==> config.mk <==
export PLATFORM = asap7
export DESIGN_NAME = ysyx_22041207_pipe_ctrl
export DESIGN_NICKNAME = d
export VERILOG_FILES = /design/src/rtl/ysyx_22041207_pipe_ctrl.sv
export SDC_FILE = /design/constraint.sdc
export NUM_CORES = 1
export LEC_CHECK = 0
export ABC_AREA = 1
export BUFFER_PORTS_ARGS = -buffer_cell BUFx2_ASAP7_75t_R
export CAP_MARGIN = 20
export CORE_MARGIN = 1.5
export CORE_UTILIZATION = 40
export CORNER = BC
export DETAILED_ROUTE_END_ITERATION = 16
export GPL_TIMING_DRIVEN = 0
export HOLD_SLACK_MARGIN = 5.0
export PLACE_DENSITY_LB_ADDON = 0.08
export SYNTH_ARGS = -nofsm -noshare
export SYNTH_HDL_FRONTEND = slang
export SYNTH_SLANG_ARGS = --single-unit
==> constraint.sdc <==
# times in ps, capacitances in fF
create_clock -name clk -period 760 [get_ports clk]
set_input_delay 114 -clock clk [delete_from_list [all_inputs] [get_ports clk]]
set_output_delay 114 -clock clk [all_outputs]
set_load 10 [all_outputs]
==> src/rtl/ysyx_22041207_pipe_ctrl.sv <==
// Pipeline hazard controller: load-use stalls, redirect flushes and data-memory waits,
// with a sticky memory-timeout flag and stall/flush performance counters.
module ysyx_22041207_pipe_ctrl #(
  parameter int TIMEOUT = 255
) (
  input  logic        clk,
  input  logic        rst,
  input  logic [4:0]  id_rs1addr,
  input  logic [4:0]  id_rs2addr,
  input  logic        id_uses_rs1,
  input  logic        id_uses_rs2,
  input  logic [4:0]  ex_rwaddr,
  input  logic        ex_writeRD,
  input  logic        ex_memoryReadWen,
  input  logic        ex_redirect,
  input  logic        mem_req,
  input  logic        mem_ready,
  output logic        pc_stall,
  output logic        if_id_bubble,
  output logic        if_id_flush,
  output logic        id_ex_bubble,
  output logic        id_ex_flush,
  output logic        clear_afterID,
  output logic        ex_mem_bubble,
  output logic        mem_timeout,
  output logic [31:0] stall_cnt,
  output logic [31:0] flush_cnt,
  output logic [1:0]  state_o
);

  typedef enum logic [1:0] {
    RUN   = 2'd0,
    MWAIT = 2'd1,
    FLUSH = 2'd2
  } state_t;

  // The wait counter is only 8 bits wide, so larger limits clamp to its saturation value.
  localparam logic [7:0] TIMEOUT_LIM = (TIMEOUT > 255) ? 8'hFF : TIMEOUT[7:0];

  state_t     state;
  state_t     next_state;
  logic [7:0] wait_cnt;
  logic [7:0] wait_inc;
  logic       mwait_cond;
  logic       lduse;
  logic       rs1_hit;
  logic       rs2_hit;

  assign mwait_cond = mem_req & ~mem_ready;
  assign rs1_hit    = id_uses_rs1 & (id_rs1addr == ex_rwaddr);
  assign rs2_hit    = id_uses_rs2 & (id_rs2addr == ex_rwaddr);
  assign lduse      = ex_memoryReadWen & ex_writeRD & (ex_rwaddr != 5'd0) & (rs1_hit | rs2_hit);
  assign wait_inc   = (wait_cnt == 8'hFF) ? 8'hFF : wait_cnt + 8'd1;
  assign state_o    = state;

  always_ff @(posedge clk or posedge rst) begin
    if (rst) begin
      state <= RUN;
    end else begin
      state <= next_state;
    end
  end

  // Priority is memory wait, then redirect, then load-use; controls are masked while in reset.
  always_comb begin
    next_state    = RUN;
    pc_stall      = 1'b0;
    if_id_bubble  = 1'b0;
    if_id_flush   = 1'b0;
    id_ex_bubble  = 1'b0;
    id_ex_flush   = 1'b0;
    clear_afterID = 1'b0;
    ex_mem_bubble = 1'b0;
    if (mwait_cond) begin
      pc_stall      = 1'b1;
      if_id_bubble  = 1'b1;
      id_ex_bubble  = 1'b1;
      ex_mem_bubble = 1'b1;
      next_state    = MWAIT;
    end else if (ex_redirect) begin
      if_id_flush = 1'b1;
      id_ex_flush = 1'b1;
      next_state  = FLUSH;
    end else begin
      case (state)
        FLUSH: if_id_flush = 1'b1;
        RUN: begin
          if (lduse) begin
            pc_stall      = 1'b1;
            if_id_bubble  = 1'b1;
            clear_afterID = 1'b1;
          end
        end
        default: next_state = RUN;
      endcase
    end
    if (rst) begin
      pc_stall      = 1'b0;
      if_id_bubble  = 1'b0;
      if_id_flush   = 1'b0;
      id_ex_bubble  = 1'b0;
      id_ex_flush   = 1'b0;
      clear_afterID = 1'b0;
      ex_mem_bubble = 1'b0;
    end
  end

  // Each held memory-wait cycle counts; the first non-waiting cycle clears the count.
  always_ff @(posedge clk or posedge rst) begin
    if (rst) begin
      wait_cnt    <= 8'd0;
      mem_timeout <= 1'b0;
    end else if (mwait_cond) begin
      wait_cnt <= wait_inc;
      if (wait_inc >= TIMEOUT_LIM) begin
        mem_timeout <= 1'b1;
      end
    end else begin
      wait_cnt <= 8'd0;
    end
  end

  always_ff @(posedge clk or posedge rst) begin
    if (rst) begin
      stall_cnt <= 32'd0;
      flush_cnt <= 32'd0;
    end else begin
      if (pc_stall) begin
        stall_cnt <= stall_cnt + 32'd1;
      end
      if (id_ex_flush) begin
        flush_cnt <= flush_cnt + 32'd1;
      end
    end
  end

endmodule

==> flow_metrics.env, run 1 <==
export IMPL_status="finished, final reports clean"
export IMPL_track_usage_pct=6.75
export IMPL_die_height_um=16.6
export IMPL_use_m3_pct=13.9
export IMPL_maxCapViolations=0
export IMPL_path_clk_slew_ps=16
export IMPL_clock_sinks=75
export IMPL_cts_resized=0
export IMPL_drt_iter0_markers=68
export IMPL_final_nets=759
export IMPL_post_drt_wl_per_cell_um=1.78
export IMPL_report_final_slew_viol_count=0
export IMPL_cts_hold_buf=0
export IMPL_synth_flop_cell="DFFASRHQNx1"
export IMPL_setup_viol=0
export IMPL_rsz0062_at_grt="false"
export IMPL_fmax_mhz=2380
export IMPL_slew_headroom_pct=81.9
export IMPL_crit_fanout=11
export IMPL_area_growth_pct=21.0
export IMPL_p_total_w=0.000489
export IMPL_leakage_nw=47.8
export IMPL_hold_start="mem_timeout"
export IMPL_worst_r2r_cell_count=8
export IMPL_finalCoreUtilization_pct=49.7
export IMPL_die_w_um=16.6
export IMPL_first_pass_iters=4
export IMPL_fin_skew_ps=3.20
export IMPL_path_class="input port to primary output"
export IMPL_period_share_pct=55.4
export IMPL_start_kind="input port"
export IMPL_top_usage_layer="M2"
export IMPL_path_cells="BUFx2, XOR2x2, NOR2x1, AND3x1, OAI21x1, NAND2x2, BUFx3, BUFx4f, BUFx2, BUFx2"
export IMPL_clock_latency_ps=48
export IMPL_drc=0
export IMPL_power_density_nw_per_um2=5480
export IMPL_grt_start_max_net_pins=41
export IMPL_synth_ff_latch_count=75
export IMPL_finalHoldViolCount=0
export IMPL_critPathArrivalTime_ps=307
export IMPL_numCtsBuffers=9
export IMPL_io_pin_count=98
export IMPL_worstMarginPinSlew_ps=57.9
export IMPL_vias_per_cell=5.91
export IMPL_slowest_stage="BUFx3"
export IMPL_hold_path_depth=1
export IMPL_gp_congestion=0.540
export IMPL_fin_crit_ps=421
export IMPL_first_global_vias=4765
export IMPL_ys_warn_count=1
export IMPL_timing_setup_tns_ps=0
export IMPL_cpPeakStageDelay_ps=27
export IMPL_synthesis_area_sq_um=73.7
export IMPL_synth_area_per_cell_sq_um=0.134
export IMPL_h_tree_depth=3
export IMPL_rows=49
export IMPL_totalWireLength_um=1490
export IMPL_synth_cells=551
export IMPL_clockBufferDepth=2
export IMPL_seq_area_frac_synth_pct=38.6
export IMPL_drive_gt1_share_pct=30.9
export IMPL_grt_m2_usage_pct=14.4
export IMPL_hold_class="flip-flop to flip-flop"
export IMPL_mostFrequentLayoutCell="BUFx2"
export IMPL_detail_route_antenna_nets=0
export IMPL_cts_tree="done"
export IMPL_worst_ir_drop_vdd_mv=1.24
export IMPL_antennaDiodeCount=0
export IMPL_dp_hpwl_um=1190
export IMPL_grt_util_m4_pct=2.00
export IMPL_initial_core_util_pct=41.1
export IMPL_port_buffer_count=97
export IMPL_r2r_slack_ps=534
export IMPL_cp_common_cell="BUFx2"
export IMPL_reg2reg_to="stall_cnt[22]"
export IMPL_synth_cell_types=29
export IMPL_overflow=0
export IMPL_grt_pass1_wl_um=2420
export IMPL_cts_setup_buffers=0
export IMPL_async_flop_share_pct=100
export IMPL_cts_root_buf="BUFx4"
export IMPL_whs_ps=37.1
export IMPL_cp_required_ps=646
export IMPL_mostFrequentLayoutCells="BUFx2 (108), INVx1 (97), DFFASRHQNx1 (75), TIEHIx1 (75), NOR2x1 (72)"
export IMPL_hold_end="mem_timeout"
export IMPL_rr_startpoint="stall_cnt[5]"
export IMPL_cp_end_kind="primary output"
export IMPL_via_count=4950
export IMPL_core_area_sq_um=179
export IMPL_die_area_sq_um=275
[per-stage QoR]
stage                     std cells  cell area [sq um]  worst slack (ps)
after global routing            837               89.2               332
after floorplan                 625               76.9               352
final                           837               89.2               339
after detailed placement        822               87.5               338
after global placement          820               86.9               301
after CTS                       837               89.2               338
[synth_stat cells (4+ instances only)]
master / n / area, sq um
AND2x2: 21 / 1.84
AND3x1: 33 / 2.89
AND4x1: 8 / 0.816
AO21x1: 6 / 0.525
AOI21x1: 11 / 1.28
BUFx2: 8 / 0.583
BUFx3: 4 / 0.350
DFFASRHQNx1: 75 / 28.4
INVx1: 97 / 4.24
INVx2: 5 / 0.292
NAND2x1: 69 / 6.04
NAND3x1: 12 / 1.92
NOR2x1: 72 / 6.30
NOR3x1: 12 / 1.92
OA21x2: 9 / 0.919
OAI21x1: 31 / 3.62
OR4x1: 6 / 0.612
XOR2x2: 59 / 9.46
[area by class of cell]
type,instances,area (sq um)
fillers,1016,90.1
multi-input cells,359,39.5
flip-flops and latches,75,28.4
repair buffers,99,7.71
inverters,102,4.53
tie cells,75,3.28
well taps,98,2.86
clock buffers,14,1.60
plain buffers,14,1.20
clock inverters,1,0.0729
[critical path, delay by kind of cell]
family / cells / cell delay (ps)
AND/OR/NAND/NOR: 3 / 45
AO/OA/AOI/OAI: 1 / 13
buffers and inverters: 5 / 109
XOR/XNOR: 1 / 21
[worst max-delay path by stage]
stage	start	endpoint	cells after the start
final	ex_rwaddr[3]	pc_stall	10
after global placement	rst	id_ex_flush	6
after detailed placement	ex_rwaddr[3]	pc_stall	10
after CTS	ex_rwaddr[3]	pc_stall	10
after floorplan	mem_ready	pc_stall	8
after global routing	ex_rwaddr[3]	pc_stall	10
[power by group]
part	switching, W	total, W	internal (W)	leakage (nW)
registers	0.0000242	0.000167	0.000143	8.45
logic	0.000146	0.000219	0.0000729	38.1
clock network	0.0000512	0.000103	0.0000516	1.32
[logic make-up after synthesis]
logic type | share of synthesized area (%)
xor gates and xnor gates | 12.8
AOI/OAI and AO/OA | 9.30
DFF | 38.6
and+or+nand+nor | 31.5
other | 0.0593
buffers and inverters | 7.77
[layer usage]
metal	vias to the layer above	wire (um)
M1	1985	-
M2	2674	587
M3	219	751
M4	72	88
M5	0	67
M6	0	0
M7	-	0
[sequential cells by signal, indices dropped and copies added (netlist names)]
name	count
stall_cnt	32
mem_timeout	1
state_o	2
wait_cnt	8
flush_cnt	32
Power figures use the tool's default switching activity.
==> run 2: changes to the inputs <==
ABC_AREA = 0   (was 1)
clock period = 430 ps   (was 760 ps; I/O delays follow)
==> run 2 against run 1 <==
Via count decreased by 23%; non-clock buffer count decreased by 4; design area decreased by 18%; core utilization increased by 1.5 points; critical path depth decreased by 1; critical endpoint unchanged; highest routed layer unchanged.
==> flow_metrics.env, run 2 <==
export IMPL_status="finished, final reports clean"
export IMPL_cts_setup_buffers=0
export IMPL_yosysTopAreaCell="DFFASRHQNx1"
export IMPL_synth_cells=370
export IMPL_clock_latency_ps=47
export IMPL_fmax_mhz=2710
export IMPL_initial_core_util_pct=40.5
export IMPL_cts_tree="done"
export IMPL_cp_required_ps=366
export IMPL_die_height_um=15.0
export IMPL_switching_share_pct=41.1
export IMPL_fin_crit_ps=370
export IMPL_r2r_slack_ps=163
export IMPL_drc=0
export IMPL_synth_fa_ha_area_share_pct=0
export IMPL_multi_input_area_sq_um=25.0
export IMPL_cts_resized=0
export IMPL_totalWireLength_um=1100
export IMPL_async_flop_share_pct=100
export IMPL_cts_root_buf="BUFx4"
export IMPL_grt_util_m4_pct=2.69
export IMPL_start_kind="input port"
export IMPL_setup_viol=0
export IMPL_die_area_sq_um=225
export IMPL_worst_r2r_cell_count=6
export IMPL_fin_skew_ps=3.16
export IMPL_ys_warn_count=1
export IMPL_intPower_w=0.000441
export IMPL_final_nets=577
export IMPL_first_pass_iters=3
export IMPL_final_setup_worst_slack_ps=60.5
export IMPL_crit_start="rst"
export IMPL_grt_start_max_net_pins=43
export IMPL_setup_worst_path_end="pc_stall"
export IMPL_synth_cell_types=26
export IMPL_critPathArrivalTime_ps=305
export IMPL_worstMarginPinSlew_ps=132
export IMPL_rows=44
export IMPL_first_global_vias=3655
export IMPL_synth_common_cells="DFFASRHQNx1 (75), INVx1 (75), XNOR2x2 (56)"
export IMPL_area_sequential_sq_um=28.4
export IMPL_use_m3_pct=11.1
export IMPL_period_share_pct=85.9
export IMPL_die_w_um=15.0
export IMPL_finalHoldViolCount=0
export IMPL_synth_top_cell_area_share_pct=49.3
export IMPL_report_final_slew_viol_count=0
export IMPL_mostFrequentLayoutCells="BUFx2 (108), DFFASRHQNx1 (75), TIEHIx1 (75)"
export IMPL_overflow=0
export IMPL_detail_route_antenna_nets=0
export IMPL_drt_iter0_markers=145
export IMPL_path_class="input port to primary output"
export IMPL_grt_m2_usage_pct=13.7
export IMPL_seq_power_share_pct=36.7
export IMPL_vias_per_cell=5.94
export IMPL_via_count=3836
export IMPL_reg_largest_list="flush_cnt: 32 flops, stall_cnt: 32 flops, wait_cnt: 8 flops"
export IMPL_hold_class="input port to flip-flop"
export IMPL_io_pin_count=98
export IMPL_track_usage_pct=6.07
export IMPL_synthSimpleGateAreaFrac_pct=19.3
export IMPL_synth_compound_area_share_pct=5.59
export IMPL_fin_cells=646
export IMPL_numCtsBuffers=9
export IMPL_p_comb_share_pct=36.0
export IMPL_synth_flop_cell="DFFASRHQNx1"
export IMPL_whs_ps=31.4
export IMPL_area_growth_pct=26.4
export IMPL_slew_headroom_pct=58.6
export IMPL_mostFrequentLayoutCell="BUFx2"
export IMPL_clock_sinks=75
export IMPL_switching_power_w=0.000308
export IMPL_top_usage_layer="M2"
export IMPL_cp_end_kind="primary output"
export IMPL_pwr_share_clk_pct=27.3
export IMPL_dp_hpwl_um=848
export IMPL_synth_area_per_cell_sq_um=0.156
export IMPL_post_drt_wl_per_cell_um=1.70
export IMPL_synth_area_leaders="DFFASRHQNx1 (49%), XNOR2x2 (16%), INVx1 (5.7%)"
export IMPL_grt_pass1_wl_um=1790
export IMPL_worst_ir_drop_vdd_mv=2.57
export IMPL_synth_comb_area_leader="simple AND/OR/NAND/NOR gates"
export IMPL_fillers=784
export IMPL_synth_ff_latch_count=75
export IMPL_core_area_sq_um=142
export IMPL_leakage_nw=37.3
export IMPL_reg2reg_to="stall_cnt[29]"
export IMPL_path_clk_slew_ps=17
export IMPL_maxCapViolations=0
export IMPL_cts_hold_buf=0
export IMPL_rsz0062_at_grt="false"
export IMPL_antennaDiodeCount=0
export IMPL_p_total_w=0.000749
export IMPL_rr_startpoint="stall_cnt[1]"
export IMPL_timing_setup_tns_ps=0
export IMPL_power_density_nw_per_um2=10300
export IMPL_seq_area_frac_synth_pct=49.3
export IMPL_drive_gt1_share_pct=39.2
export IMPL_synth_xor_area_share_pct=18.6
export IMPL_h_tree_depth=3
export IMPL_dp_cells=630
export IMPL_crit_fanout=42
export IMPL_port_buffer_count=97
export IMPL_gp_congestion=0.513
export IMPL_dp_slack_ps=54.8
export IMPL_synthesis_area_sq_um=57.7
export IMPL_clockBufferDepth=2
run 2: cell count changes in the layout (fill, tap and decap cells not counted), moves of 9 or more:
cell / delta
NAND2x1: -67
NOR2x1: -62
XOR2x2: -57
XNOR2x2: +56
AND3x1: -29
INVx1: -23
OR5x1: +22
OR3x1: +21
OAI21x1: -19
OR4x1: +17
NAND3x1: -12
NOR3x1: -12
AND2x2: -9
OR2x2: +9
run 2: area by class of cell:
class / instances / share of cell area [%]
inverter: 75 / 4.52
tap: 88 / 3.52
tie: 75 / 4.50
multi-input combinational: 208 / 34.3
sequential: 75 / 39.0
timing repair buffer: 98 / 10.1
clock inverter: 2 / 0.220
buffer: 11 / 1.20
clock buffer: 14 / 2.56
run 2: worst min-delay path by stage:
stage,start,end,slack [ps],cells after the start
final,ex_redirect,state_o[1],31,2
after global routing,ex_redirect,state_o[1],29,2
after CTS,ex_redirect,state_o[1],29,2
after detailed placement,flush_cnt[31],flush_cnt[31],42,2
after global placement,flush_cnt[31],flush_cnt[31],42,2
after floorplan,flush_cnt[16],flush_cnt[16],49,2
run 2: critical path: stages:
cell	delay (ps)
BUFx2	13
INVx2	47
BUFx16f	34
AND4x1	31
AOI21x1	16
BUFx2	31
INVx1	16
BUFx2	16
BUFx2	25
run 2: routing by layer:
layer / wire (um) / up-vias
M1: - / 1493
M2: 447 / 2099
M3: 501 / 185
M4: 96 / 59
M5: 50 / 0
M6: 0 / 0
M7: 0 / -
run 2: kinds of logic (layout without fill, tap and decap cells):
logic type,Yosys count,count (layout)
XOR/XNOR,66,66
buffers and inverters,86,200
flip-flops,75,75
AND/OR/NAND/NOR,114,114
other,1,75
AO/OA/AOI/OAI,28,28
run 2: power by group through the flow:
| stage | Clock, W | Sequential [W] | Combinational [W] |
|---|---|---|---|
| 6_report | 0.000204 | 0.000275 | 0.000269 |
| 5_1_grt | 0.000218 | 0.000278 | 0.000280 |
| 4_1_cts | 0.000209 | 0.000275 | 0.000273 |
| 3_5_place_dp | 0 | 0.000280 | 0.000272 |
| 3_3_place_gp | 0 | 0.000280 | 0.000270 |
| 2_1_floorplan | 0 | 0.000275 | 0.000218 |
run 2: metrics by stage:
step | instance area (sq um) | util, %
3_3_place_gp | 70.6 | 49.5
4_1_cts | 72.9 | 51.2
6_report | 72.9 | 51.2
5_1_grt | 72.9 | 51.2
3_5_place_dp | 70.9 | 49.8
2_1_floorplan | 60.9 | -
